===== src/rtl/writeback_buffer.sv =====
// writeback_buffer: two-entry in-order buffer between the execute stage and
// the register-file write port.
// Results are accepted from execute and retired to the register file one per
// cycle. A result aimed at register zero is consumed and dropped.
// Optional feature macro: WB_FORWARD_EN. When it is defined, both read-port
// lookups can see pending values in the buffer. When it is undefined, the
// hit and forward outputs are tied to zero.
module writeback_buffer #(
  parameter int DATA_WIDTH = 32,
  parameter int ADDR_WIDTH = 5
) (
  input  logic                  iClk,
  input  logic                  iRst,
  input  logic                  iValid,
  input  logic [ADDR_WIDTH-1:0] iAddr,
  input  logic [DATA_WIDTH-1:0] iData,
  output logic                  oReady,
  input  logic                  iHold,
  output logic [ADDR_WIDTH-1:0] oAddrWrite,
  output logic [DATA_WIDTH-1:0] oDataWrite,
  output logic                  oEnWrite,
  input  logic [ADDR_WIDTH-1:0] iAddrLook0,
  input  logic [ADDR_WIDTH-1:0] iAddrLook1,
  output logic                  oHit0,
  output logic                  oHit1,
  output logic [DATA_WIDTH-1:0] oFwdData0,
  output logic [DATA_WIDTH-1:0] oFwdData1
);

  typedef struct packed {
    logic [ADDR_WIDTH-1:0] addr;
    logic [DATA_WIDTH-1:0] data;
  } entry_t;

  // The head entry always sits in headQ. The younger entry, if there is
  // one, sits in tailQ. Occupancy is held in countQ, so each entry's valid
  // bit is derived from countQ and reset together with it.
  entry_t     headQ;
  entry_t     tailQ;
  logic [1:0] countQ;

  logic   headValid;
  logic   tailValid;
  logic   accept;
  logic   store;
  logic   retire;
  entry_t newEntry;

  assign headValid = (countQ != 2'd0);
  assign tailValid = (countQ == 2'd2);
  assign newEntry  = '{addr: iAddr, data: iData};

  // oReady depends only on the count register and the reset input. It does
  // not depend on iValid or iHold.
  assign oReady = !iRst && !tailValid;
  assign accept = iValid && oReady;
  assign store  = accept && (iAddr != '0);
  assign retire = headValid && !iHold;

  assign oEnWrite   = headValid;
  assign oAddrWrite = headValid ? headQ.addr : '0;
  assign oDataWrite = headValid ? headQ.data : '0;

  // Occupancy: +1 on a stored enqueue, -1 on a retire, unchanged when both
  // happen or when neither happens.
  // NOTE: sequential state uses non-blocking assignments so that every
  // always_ff block sees the values from before the edge.
  always_ff @(posedge iClk or posedge iRst) begin
    if (iRst) begin
      countQ <= 2'd0;
    end else begin
      unique case ({store, retire})
        2'b10:   countQ <= countQ + 2'd1;
        2'b01:   countQ <= countQ - 2'd1;
        default: countQ <= countQ;
      endcase
    end
  end

  // Entry storage. New data goes to the head slot if that slot is free or is
  // being vacated; otherwise it goes to the tail slot. On a retire, the tail
  // slot shifts forward into the head slot.
  // NOTE: the payload registers have no reset. Their contents are ignored
  // whenever countQ marks them empty, so resetting them would only add reset
  // fan-out.
  always_ff @(posedge iClk) begin
    if (store && (!headValid || (countQ == 2'd1 && retire))) begin
      headQ <= newEntry;
    end else if (retire) begin
      headQ <= tailQ;
    end
    if (store && countQ == 2'd1 && !retire) begin
      tailQ <= newEntry;
    end
  end

`ifdef WB_FORWARD_EN
  // Returns {hit, data} for a single lookup. When both entries match, the
  // tail (the younger entry) wins. Register zero never hits.
  function automatic logic [DATA_WIDTH:0] lookup(
    input logic [ADDR_WIDTH-1:0] addr,
    input logic                  hValid,
    input entry_t                hEntry,
    input logic                  tValid,
    input entry_t                tEntry
  );
    lookup = '0;
    if (addr != '0) begin
      if (tValid && tEntry.addr == addr) begin
        lookup = {1'b1, tEntry.data};
      end else if (hValid && hEntry.addr == addr) begin
        lookup = {1'b1, hEntry.data};
      end
    end
  endfunction

  // Lookups read only the current contents. A result enqueued this cycle is
  // not visible yet. The head being retired this cycle is still visible.
  assign {oHit0, oFwdData0} = lookup(iAddrLook0, headValid, headQ, tailValid, tailQ);
  assign {oHit1, oFwdData1} = lookup(iAddrLook1, headValid, headQ, tailValid, tailQ);
`else
  // Forwarding is disabled. The lookup ports are kept but have no effect.
  logic unusedLook;
  assign unusedLook = ^{iAddrLook0, iAddrLook1};
  assign oHit0      = 1'b0;
  assign oHit1      = 1'b0;
  assign oFwdData0  = '0;
  assign oFwdData1  = '0;
`endif

endmodule


===== config.mk =====
export PLATFORM = asap7
export DESIGN_NAME = writeback_buffer
export DESIGN_NICKNAME = d
export VERILOG_FILES = /design/src/rtl/writeback_buffer.sv
export SDC_FILE = /design/constraint.sdc
export NUM_CORES = 1
export LEC_CHECK = 0
export ABC_AREA = 1
export BUFFER_PORTS_ARGS = -buffer_cell BUFx2_ASAP7_75t_R
export CORE_MARGIN = 1
export CORE_UTILIZATION = 55
export CORNER = TC
export CTS_CLUSTER_SIZE = 28
export DETAILED_ROUTE_END_ITERATION = 12
export PLACE_DENSITY = 0.88
export SLEW_MARGIN = 5
export SYNTH_ARGS = -nofsm -noshare
export SYNTH_HDL_FRONTEND = slang
export SYNTH_SLANG_ARGS = --single-unit

===== constraint.sdc =====
# times in ps, capacitances in fF
create_clock -name iClk -period 320 [get_ports iClk]
set_input_delay 64 -clock iClk [delete_from_list [all_inputs] [get_ports iClk]]
set_output_delay 64 -clock iClk [all_outputs]
set_load 10 [all_outputs]

## After elaboration in Yosys (flattened, before gate mapping)

Index checks and enable logic that the tools add are counted.

- Register bits after elaboration: 76
- Bits in latches: 0
- RAM bits: 0
- Bits in read-only memories: 0
- Output and inout port bits: 105
- Word-level logic and storage cells: 34
- Memories: 0

- Add/subtract/negate cells: 2
- Multiply operators: 0
- Divide/modulo/power cells: 0
- Order comparisons: 0
- Equal/unequal tests: 4
- Shifts and indexed selects: 0
- Multiplexer cells: 5
- Bitwise logic cells: 0
- Reduce and logical (&&, ||, !) cells: 18

Operator list:

| kind | number |
|---|---|
| 2-to-1 mux 37 bit | 2 |
| 2-to-1 mux 32 bit | 1 |
| logical AND 1 bit | 8 |
| nonzero test 2 bit | 3 |
| logical NOT 1 bit | 5 |
| 2-to-1 mux 5 bit | 1 |
| nonzero test 5 bit | 1 |
| equality test 2 x 1 -> 1 bit, second input constant | 2 |
| equality test 2 bit, second input constant | 2 |
| case mux 2 bit (2 select lines) | 1 |
| adder 2 x 1 -> 2 bit, second input constant | 1 |
| subtractor 2 x 1 -> 2 bit, second input constant | 1 |
| logical OR 1 bit | 1 |

## Logic depth before layout (Yosys ltp)

Gate-level depths: netlist of run 1.

- Word-level depth: 7
- Depth in mapped cells: 10

## Least setup slack after synthesis of run 1

Ideal clock, no wire load.

- Path type: register -> output
- From: register countQ[0]
- To: output port oAddrWrite[0]
- Data arrival time: 247.4 ps
- Path slack: 8.6 ps
- Cell stages (with the launch flop): 5
- Cells stage by stage: DFFASRHQNx1 AND2x4 BUFx2 BUFx2 NOR2x1

- Longest elaborated chain between the ends: 2

RTL lines:

| what | RTL line | source |
|---|---|---|
| start, declared | 40 | `logic [1:0] countQ;` |
| start signal, assigned | 73 | `2'b10: countQ <= countQ + 2'd1;` |
| start signal, assigned | 74 | `2'b01: countQ <= countQ - 2'd1;` |
| start signal, assigned | 75 | `default: countQ <= countQ;` |
| nonzero test 2 bit | 49 | `assign headValid = (countQ != 2'd0);` |
| 2-to-1 mux 5 bit | 61 | `assign oAddrWrite = headValid ? headQ.addr : '0;` |
| end, declared | 19 | `output logic [ADDR_WIDTH-1:0] oAddrWrite,` |

Every way passes these cells.

## Worst setup path in the final report of run 1

- From: register countQ[1]
- To: output port oReady

- Longest elaborated chain between the ends: 3

RTL lines:

| what | RTL line | source |
|---|---|---|
| equality test 2 bit | 50 | `assign tailValid = (countQ == 2'd2);` |
| logical NOT 1 bit | 55 | `assign oReady = !iRst && !tailValid;` |
| logical AND 1 bit | 55 |  |
| end, declared | 17 | `output logic oReady,` |

Every way passes these cells.

==> summary.txt, run 1 <==
Maximum clock path buffer count -> 2
Post-layout power -> 2.08 mW
Distinct cell type count after synthesis -> 26
Share of post-route cells with drive strength above 1 -> 20.6%
Initial Utilization -> 56.7%
Synth area leaders -> DFFHQNx1 25%, NOR3x1 12%, NOR2x1 11%
Largest area contributor in the netlist -> DFFHQNx1
Data required time of the critical path -> 256 ps
Slowest cell on crit path -> DFFASRHQNx1
Asr flop ratio synth -> 2.63%
Data arrival time at the worst-slack endpoint -> 245 ps
Largest net degree at the start of global routing -> 39
Worst Skew -> 3.75 ps
Clock tree from TritonCTS -> done
Crit start category -> register
Final period util -> 96.6%
Clock Sinks -> 76
Yosys reg bits -> 76
Normalized max-slew margin -> 63.9%
Total buffers and inverters traversed by the critical path -> 3
Growth of design area from synthesis to finish -> 7.97%
Area of the core -> 151 um^2
Worst vdd rail ir drop -> 0.00618 V
Die span in x -> 14.5 um
Most common cell type on the critical path -> BUFx3
Fin. Hold Viols -> 0
Number of global-route vias before repair -> 5,026
First-pass GRT wire length -> 2330 um
Detailed-route DRC error count -> 0
IO Count -> 156
Clock edge transition at the registers on the reported setup and hold paths -> 23 ps
Logic depth of the worst register-to-register path -> 7
Proportion of synthesized chip area in sequential cells -> 26.1%
Number of buffers added on ports -> 79
Routability cong. -> 0.534
Internal reg-to-reg setup slack -> 28 ps
Worst setup path class -> reg -> out
Most common cell after layout, fill and taps aside -> INVx1
M4 track utilization from global routing -> 3.17%
Synthesis warning total -> 1
Fmax achieved -> 3.24 GHz
CP top delay family -> buffers and inverters
Summed negative setup slack over all endpoints -> 0 ps
Type of the worst min-delay path -> in -> async
GRT busiest layer -> M2
Drt first pass iters -> 4
Areal power density over the cells -> 22,500 nW/um^2
RSZ-0062 raised after global routing -> false
Post-synthesis instance total -> 703
Clock buffer count from CTS -> 9
Die boundary height -> 14.5 um
Gr ovfl total -> 0
GRT M3 Usage -> 16.7%
Max-capacitance violation count -> 0
Post-Place Worst Slack -> 13.1 ps
Status -> finished clean
H-tree depth -> 3
Leading cell types in the layout, fill and taps excluded -> 114 x INVx1, 105 x NOR2x1, 78 x NAND2x1, 75 x AOI21x1, 74 x DFFHQNx1
Final-stage net count -> 829
Root cell of the clock tree -> BUFx4
Count of antenna diodes in the layout -> 0
Worst-Margin Slew -> 116 ps
Element type at the critical path end -> output pin
Peak per-stage delay on the critical path -> 66 ps
Post-synthesis average cell area -> 0.122 um^2
Most instantiated flip-flop cell in the synthesis netlist -> DFFHQNx1
Placed wire-length estimate after detailed placement -> 1050 um
Placed Area -> 89.9 um^2
Post-synthesis cell area -> 85.6 um^2
Per-cell via count in the routed design -> 6.00
Number of rows created at floorplan -> 45
Beginning of the worst register-to-register path -> countQ[1]
M2 Usage GRT -> 18.9%
Die ar. -> 210 um^2
Smallest setup slack after layout -> 10.9 ps
Final worst path period need -> 309 ps
Final Max Tran Viols -> 0
Static leakage -> 66.7 nW
Endpoint of the worst-slack reg-to-reg timing path -> headQ[29]
Crit path cell chain -> BUFx3 -> INVx4 -> AOI21x1 -> BUFx3
Final setup violation count -> 0
1st-iter DRT viols -> 74
Via count -> 5,234
Final routed wirelength across all metal layers -> 1430 um
Count of nets left with antenna violations after detail routing -> 0
Yosys top cell area share -> 25.2%
Area of all placed cells without fillers -> 92.5 um^2
GRT Overall Usage -> 8.68%
Worst skew pair latency -> 64 ps
DR WL/cell -> 1.64 um
Peak fanout along the critical path -> 14
area by class of cell:
type                    count  area, um^2
tie cells                  68        2.97
flip-flops and latches     76        22.3
clock buffers              14        1.46
inverters                 120        5.39
fillers                   772        58.5
multi-input cells         393        47.7
clock inverters             1      0.0729
repair buffers            110        9.91
well taps                  90        2.62
metrics by stage:
| step | instances | hold WS [ps] | utilization [%] |
|---|---|---|---|
| floorplan | 769 | 47.1 | - |
| global placement | 851 | 64.2 | 59.5 |
| detailed placement | 851 | 64.8 | 59.5 |
| CTS | 869 | 13.0 | 61.0 |
| global route | 872 | 10.8 | 61.3 |
| finish | 872 | 15.9 | 61.3 |
flip-flops by register name, summed over array words and instances, names as in the netlist:
| name | cells |
|---|---|
| headQ | 37 |
| countQ | 2 |
| tailQ | 37 |
cell families after synthesis:
group | after synthesis | synth area share (%)
other | 2 | 0.102
and+or+nand+nor | 314 | 44.9
AOI/OAI and AO/OA | 78 | 10.6
xor gates and xnor gates | 1 | 0.187
DFF | 76 | 26.1
buffers and inverters | 232 | 18.2
report_power, final:
group	switching [mW]	internal [mW]	total [mW]
combinational	0.916	0.381	1.30
clock	0.0949	0.0796	0.175
sequential	0.0671	0.539	0.606
total	1.08	0.999	2.08
worst reg2reg max path: stages, from the launching register on:
cell and delay [ps]:
DFFASRHQNx1 66, BUFx3 32, INVx4 27, NOR2x2 33, NAND3x2 26, BUFx3 55
NAND3x1 23, NAND2x1 17
metal layers:
layer  share of wire (%)  vias up  routed length [um]
M1                     -     2139                   -
M2                    37     2710                 529
M3                    47      292                 671
M4                    11       91                 153
M5                   5.2        2                  75
M6                     0        0                   0
M7                     0        -                   0
what timing repair did:
action | in CTS | in global routing
hold buffers | 1 | 0
pin swaps | 1 | 1
gates resized for setup | 29 | 3
setup buffers | 2 | 3
endpoints found under the hold margin | 2 | 0
setup endpoints to repair | 39 | 30
Yosys cell counts, types with 9 or more instances:
cell      count
DFFHQNx1     74
NOR2x2       14
AOI21x1      75
BUFx2        85
BUFx3         9
NOR3x2       10
NAND3x1      37
BUFx6f       12
NOR2x1      105
NOR3x1       64
INVx1       114
NAND2x1      78
worst max-delay path by stage:
stage               cells after the start  slack (ps)             end  startpoint
global route                            4           1          oReady   countQ[1]
floorplan                               4           9   oAddrWrite[0]   countQ[0]
CTS                                     4         0.1  oDataWrite[24]   countQ[0]
finish                                  4          11          oReady   countQ[1]
global placement                        6          14       headQ[29]   countQ[1]
detailed placement                      6          13       headQ[22]   countQ[1]
Power figures use the tool's default switching activity.
==> run 2: changes to the inputs <==
clock period = 295 ps   (was 320 ps; I/O delays follow)
==> run 2 against run 1 <==
The flow now finishes with violations (setup timing). Setup slack worse by 15 ps. Critical path depth stayed put. Power is 15% higher. First-iteration DRC count is 38% lower. Largest cell class unchanged. Largest power group unchanged.
==> summary.txt, run 2 (synthesis results as in run 1) <==
Status -> finished, violations left
Violated checks -> setup timing
Crit path cell chain -> AND2x6 -> BUFx6f -> NOR2x1 -> BUFx6f
Data arrival time at the worst-slack endpoint -> 240 ps
Slowest cell on crit path -> DFFASRHQNx1
Clock buffer count from CTS -> 9
Clock Sinks -> 76
DR WL/cell -> 1.69 um
Growth of design area from synthesis to finish -> 12.2%
Count of nets left with antenna violations after detail routing -> 0
Initial Utilization -> 56.7%
H-tree depth -> 3
Via count -> 5,340
Fin. Hold Viols -> 0
Peak fanout along the critical path -> 9
Leading cell types in the layout, fill and taps excluded -> 114 x INVx1, 101 x NOR2x1, 78 x NAND2x1, 75 x AOI21x1, 74 x DFFHQNx1
Fmax achieved -> 3.34 GHz
Area of all placed cells without fillers -> 96.1 um^2
Area of the core -> 151 um^2
Switch share -> 50.3%
Post-Place Worst Slack -> 16.1 ps
Worst hold slack across all endpoints -> 12.1 ps
Register area -> 22.3 um^2
Cell Int Power -> 1.18 mW
Max-capacitance violation count -> 0
Largest registers ranked by flip-flop count -> headQ x37, tailQ x37, countQ x2
Crit start category -> register
Placed wire-length estimate after detailed placement -> 1100 um
Routability cong. -> 0.533
Static leakage -> 74.7 nW
1st-iter DRT viols -> 46
Worst Skew -> 3.34 ps
GRT Overall Usage -> 8.93%
Area taken by multi-input logic gates -> 47.9 um^2
Clock tree from TritonCTS -> done
GRT busiest layer -> M2
Internal reg-to-reg setup slack -> -2 ps
Final setup violation count -> 27
Number of buffers added on ports -> 79
M2 Usage GRT -> 18.9%
Part of the power in the clock network -> 8.6%
Final routed wirelength across all metal layers -> 1480 um
Areal power density over the cells -> 24,800 nW/um^2
Number of rows created at floorplan -> 45
Count of antenna diodes in the layout -> 0
GRT M3 Usage -> 18.0%
Die ar. -> 210 um^2
Most common cell type on the critical path -> BUFx6f
Die span in x -> 14.5 um
Share of post-route cells with drive strength above 1 -> 21.8%
Data required time of the critical path -> 236 ps
Final Max Tran Viols -> 0
First-pass GRT wire length -> 2420 um
Type of the worst min-delay path -> in -> async
Worst skew pair latency -> 64 ps
Maximum clock path buffer count -> 2
Most common cell after layout, fill and taps aside -> INVx1
Final period util -> 101%
Largest net degree at the start of global routing -> 39
Worst setup path class -> reg -> out
Worst vdd rail ir drop -> 0.00638 V
Final worst path period need -> 299 ps
IO Count -> 156
M4 track utilization from global routing -> 2.94%
Normalized max-slew margin -> 62.2%
Smallest setup slack after layout -> -4.25 ps
Detailed-route DRC error count -> 0
Placed Area -> 90.6 um^2
Clock edge transition at the registers on the reported setup and hold paths -> 23 ps
Final-stage net count -> 835
Per-cell via count in the routed design -> 6.08
Gr ovfl total -> 0
Element type at the critical path end -> output pin
Worst-Margin Slew -> 121 ps
Peak per-stage delay on the critical path -> 66 ps
Fraction of power consumed by combinational cells -> 63.7%
RSZ-0062 raised after global routing -> true
Net switching power -> 1.20 mW
Drt first pass iters -> 2
Count of filler cells inserted in the layout -> 806
Die boundary height -> 14.5 um
Root cell of the clock tree -> BUFx4
Number of global-route vias before repair -> 5,179
Flop pwr share -> 27.7%
## run 2: cell count changes in the layout (fill, tap and decap cells not counted), sizes merged
cell	change
BUF	+8
INV	-1
## run 2: final cells by class
class,count,share of cell area (%)
Tie cell,68,3.10
Clock buffer,16,1.81
Sequential cell,76,23.2
Tap cell,90,2.73
Inverter,120,5.61
Multi-Input combinational cell,393,49.9
Timing Repair Buffer,116,13.6
## run 2: path summary, 6_finish.rpt
path                       startpoint            end  cells past startpoint
max                         countQ[1]  oAddrWrite[4]                      4
min                              iRst      countQ[1]                      3
max reg2reg                 countQ[0]      headQ[32]                      9
min reg2reg                 tailQ[28]      tailQ[28]                      3
max in group asynchronous        iRst      countQ[0]                      3
min in group iClk           iData[28]      tailQ[28]                      3
## run 2: metrics by stage
stage               cells  util (%)  TNS, ps  power (mW)
floorplan             769         -     -217        1.89
global placement      856      60.0        0        2.04
detailed placement    856      60.0        0        2.06
CTS                   877      63.1     -168        2.36
global route          879      63.7     -479        2.47
finish                879      63.7    -66.7        2.38
## run 2: critical path: cells and delay by family, from the launching register on
family,cells,cell delay [ps]
buf+inv,2,51
flops,1,66
simple gates,2,54
## run 2: power by group through the flow
stage          logic, mW  registers [mW]  clock network [mW]
2_1_floorplan       1.22           0.667                   0
3_3_place_gp        1.37           0.675                   0
3_5_place_dp        1.38           0.677                   0
4_1_cts             1.50           0.657               0.208
5_1_grt             1.58           0.667               0.217
6_report            1.52           0.659               0.206
## run 2: metal layers
| metal | share of wire, % | routed length, um |
|---|---|---|
| M2 | 35 | 524 |
| M3 | 50 | 741 |
| M4 | 9.3 | 138 |
| M5 | 5.3 | 78 |
| M6 | 0 | 0 |
| M7 | 0 | 0 |
## run 2: what timing repair did
action / in CTS / in global routing
resized for setup: 100 / 16
pin swaps: 1 / 2
setup endpoints to repair: 39 / 37
endpoints found under the hold margin: 2 / 0
setup buffers: 4 / 3
hold buffers: 1 / 0
==> run 3: changes to the inputs <==
PLACE_DENSITY = 0.85   (was 0.88)
==> run 3 against run 2 <==
The run still ends with setup timing unresolved. Register-to-register slack improved by 16 ps. Critical path depth grew 1. Sequential power is essentially flat. Combinational power hardly changed. First-iteration DRC count rose to 2.9 times the previous value. Final cell count rose by 0.46%. Via count shrank 0.69%. Cell area is 0.71% higher. Wire length shrank 0.13%. Critical path type unchanged.
==> summary.txt, run 3 (synthesis results as in run 1) <==
Final setup violation count -> 23
Clock Sinks -> 76
Type of the worst min-delay path -> in -> async
Clock edge transition at the registers on the reported setup and hold paths -> 22 ps
Clock tree from TritonCTS -> done
Largest registers ranked by flip-flop count -> headQ x37, tailQ x37, countQ x2
Worst skew pair latency -> 64 ps
Number of rows created at floorplan -> 45
GRT Overall Usage -> 8.93%
Count of nets left with antenna violations after detail routing -> 0
Peak per-stage delay on the critical path -> 67 ps
Data required time of the critical path -> 236 ps
Area taken by multi-input logic gates -> 48.0 um^2
Final Max Tran Viols -> 0
Peak fanout along the critical path -> 6
Routability cong. -> 0.534
Internal reg-to-reg setup slack -> 14 ps
Root cell of the clock tree -> BUFx4
Detailed-route DRC error count -> 0
M2 Usage GRT -> 19.3%
M4 track utilization from global routing -> 3.21%
GRT busiest layer -> M2
Initial Utilization -> 56.7%
Per-cell via count in the routed design -> 6.01
Max-capacitance violation count -> 0
Worst vdd rail ir drop -> 0.00582 V
1st-iter DRT viols -> 135
Die ar. -> 210 um^2
Leading cell types in the layout, fill and taps excluded -> 113 x INVx1, 100 x NOR2x1, 78 x NAND2x1, 75 x AOI21x1, 74 x DFFHQNx1
Placed wire-length estimate after detailed placement -> 1080 um
DR WL/cell -> 1.68 um
Number of global-route vias before repair -> 5,199
Register area -> 22.3 um^2
Final period util -> 103%
Count of filler cells inserted in the layout -> 741
Fin. Hold Viols -> 0
H-tree depth -> 3
Share of post-route cells with drive strength above 1 -> 22.4%
Die span in x -> 14.5 um
Area of the core -> 151 um^2
Areal power density over the cells -> 24,800 nW/um^2
Crit start category -> register
Final worst path period need -> 303 ps
Fmax achieved -> 3.30 GHz
Clock buffer count from CTS -> 9
Post-Place Worst Slack -> 12.6 ps
Smallest setup slack after layout -> -7.63 ps
Worst-Margin Slew -> 142 ps
Drt first pass iters -> 2
Worst setup path class -> reg -> out
Growth of design area from synthesis to finish -> 13.0%
Slowest cell on crit path -> DFFASRHQNx1
Count of antenna diodes in the layout -> 0
Status -> finished, violations left
Violated checks -> setup timing
Most common cell after layout, fill and taps aside -> INVx1
Via count -> 5,303
Number of buffers added on ports -> 79
Die boundary height -> 14.5 um
GRT M3 Usage -> 17.9%
First-pass GRT wire length -> 2410 um
IO Count -> 156
Crit path cell chain -> AND2x6 -> BUFx12f -> BUFx12f -> NOR2x2 -> BUFx6f
Worst Skew -> 3.57 ps
RSZ-0062 raised after global routing -> true
Element type at the critical path end -> output pin
Most common cell type on the critical path -> BUFx12f
Summed negative setup slack over all endpoints -> -66.9 ps
Largest net degree at the start of global routing -> 26
Normalized max-slew margin -> 55.6%
Data arrival time at the worst-slack endpoint -> 244 ps
Static leakage -> 76.3 nW
Gr ovfl total -> 0
Maximum clock path buffer count -> 2
Final routed wirelength across all metal layers -> 1480 um
Final-stage net count -> 839
Logic depth of the worst register-to-register path -> 9
## run 3: cell count changes in the layout (fill, tap and decap cells not counted), moves of 2 or more
cell    change
BUFx2       -2
BUFx4f      -2
BUFx3       +2
BUFx6f      +8
BUFx10      -3
## run 3: per-stage QoR
step | instances | hold WS [ps] | area [um^2] | power (mW) | util, %
2_1_floorplan | 769 | 42.1 | 88.5 | 1.89 | -
3_3_place_gp | 859 | 64.3 | 90.9 | 2.04 | 60.2
3_5_place_dp | 859 | 64.7 | 90.9 | 2.05 | 60.2
4_1_cts | 880 | 9.59 | 95.1 | 2.34 | 63.0
5_1_grt | 883 | 8.15 | 96.8 | 2.48 | 64.1
6_report | 883 | 11.9 | 96.8 | 2.40 | 64.1
## run 3: worst paths after layout
path,from,endpoint
setup / recovery,countQ[1],oDataWrite[12]
hold / removal,iRst,countQ[0]
setup reg to reg,countQ[0],tailQ[16]
hold reg to reg,tailQ[11],tailQ[11]
max in group asynchronous,iRst,countQ[1]
min in group iClk,iData[30],tailQ[30]
## run 3: layout make-up
| class | count | share of cell area, % |
|---|---|---|
| Sequential cell | 76 | 23.1 |
| Inverter | 120 | 5.59 |
| Multi-Input combinational cell | 393 | 49.6 |
| Timing Repair Buffer | 120 | 14.2 |
| Clock buffer | 16 | 1.79 |
| Tie cell | 68 | 3.07 |
| Tap cell | 90 | 2.71 |
## run 3: power breakdown
part | switching (mW) | internal (mW)
clock network | 0.103 | 0.102
registers | 0.0769 | 0.584
logic | 1.02 | 0.509
## run 3: per-layer routing
metal	vias to the layer above	share of wire (%)	routed length, um
M7	-	0	0
M6	0	0	0
M5	0	4.5	67
M4	90	10	148
M3	289	48	706
M2	2763	38	558
M1	2161	-	-
## run 3: worst max-delay path, delay by kind of cell (launching register included)
family                 cells  cell delay (ps)
flip-flops                 1               67
AND/OR/NAND/NOR            2               46
buffers and inverters      3               64
## run 3: timing repair
action                                 CTS  global route
pin swaps                                1             2
setup endpoints to repair               39            36
setup buffers                            4             4
gates resized for setup                 86            39
hold buffers                             1             0
endpoints found under the hold margin    2             0
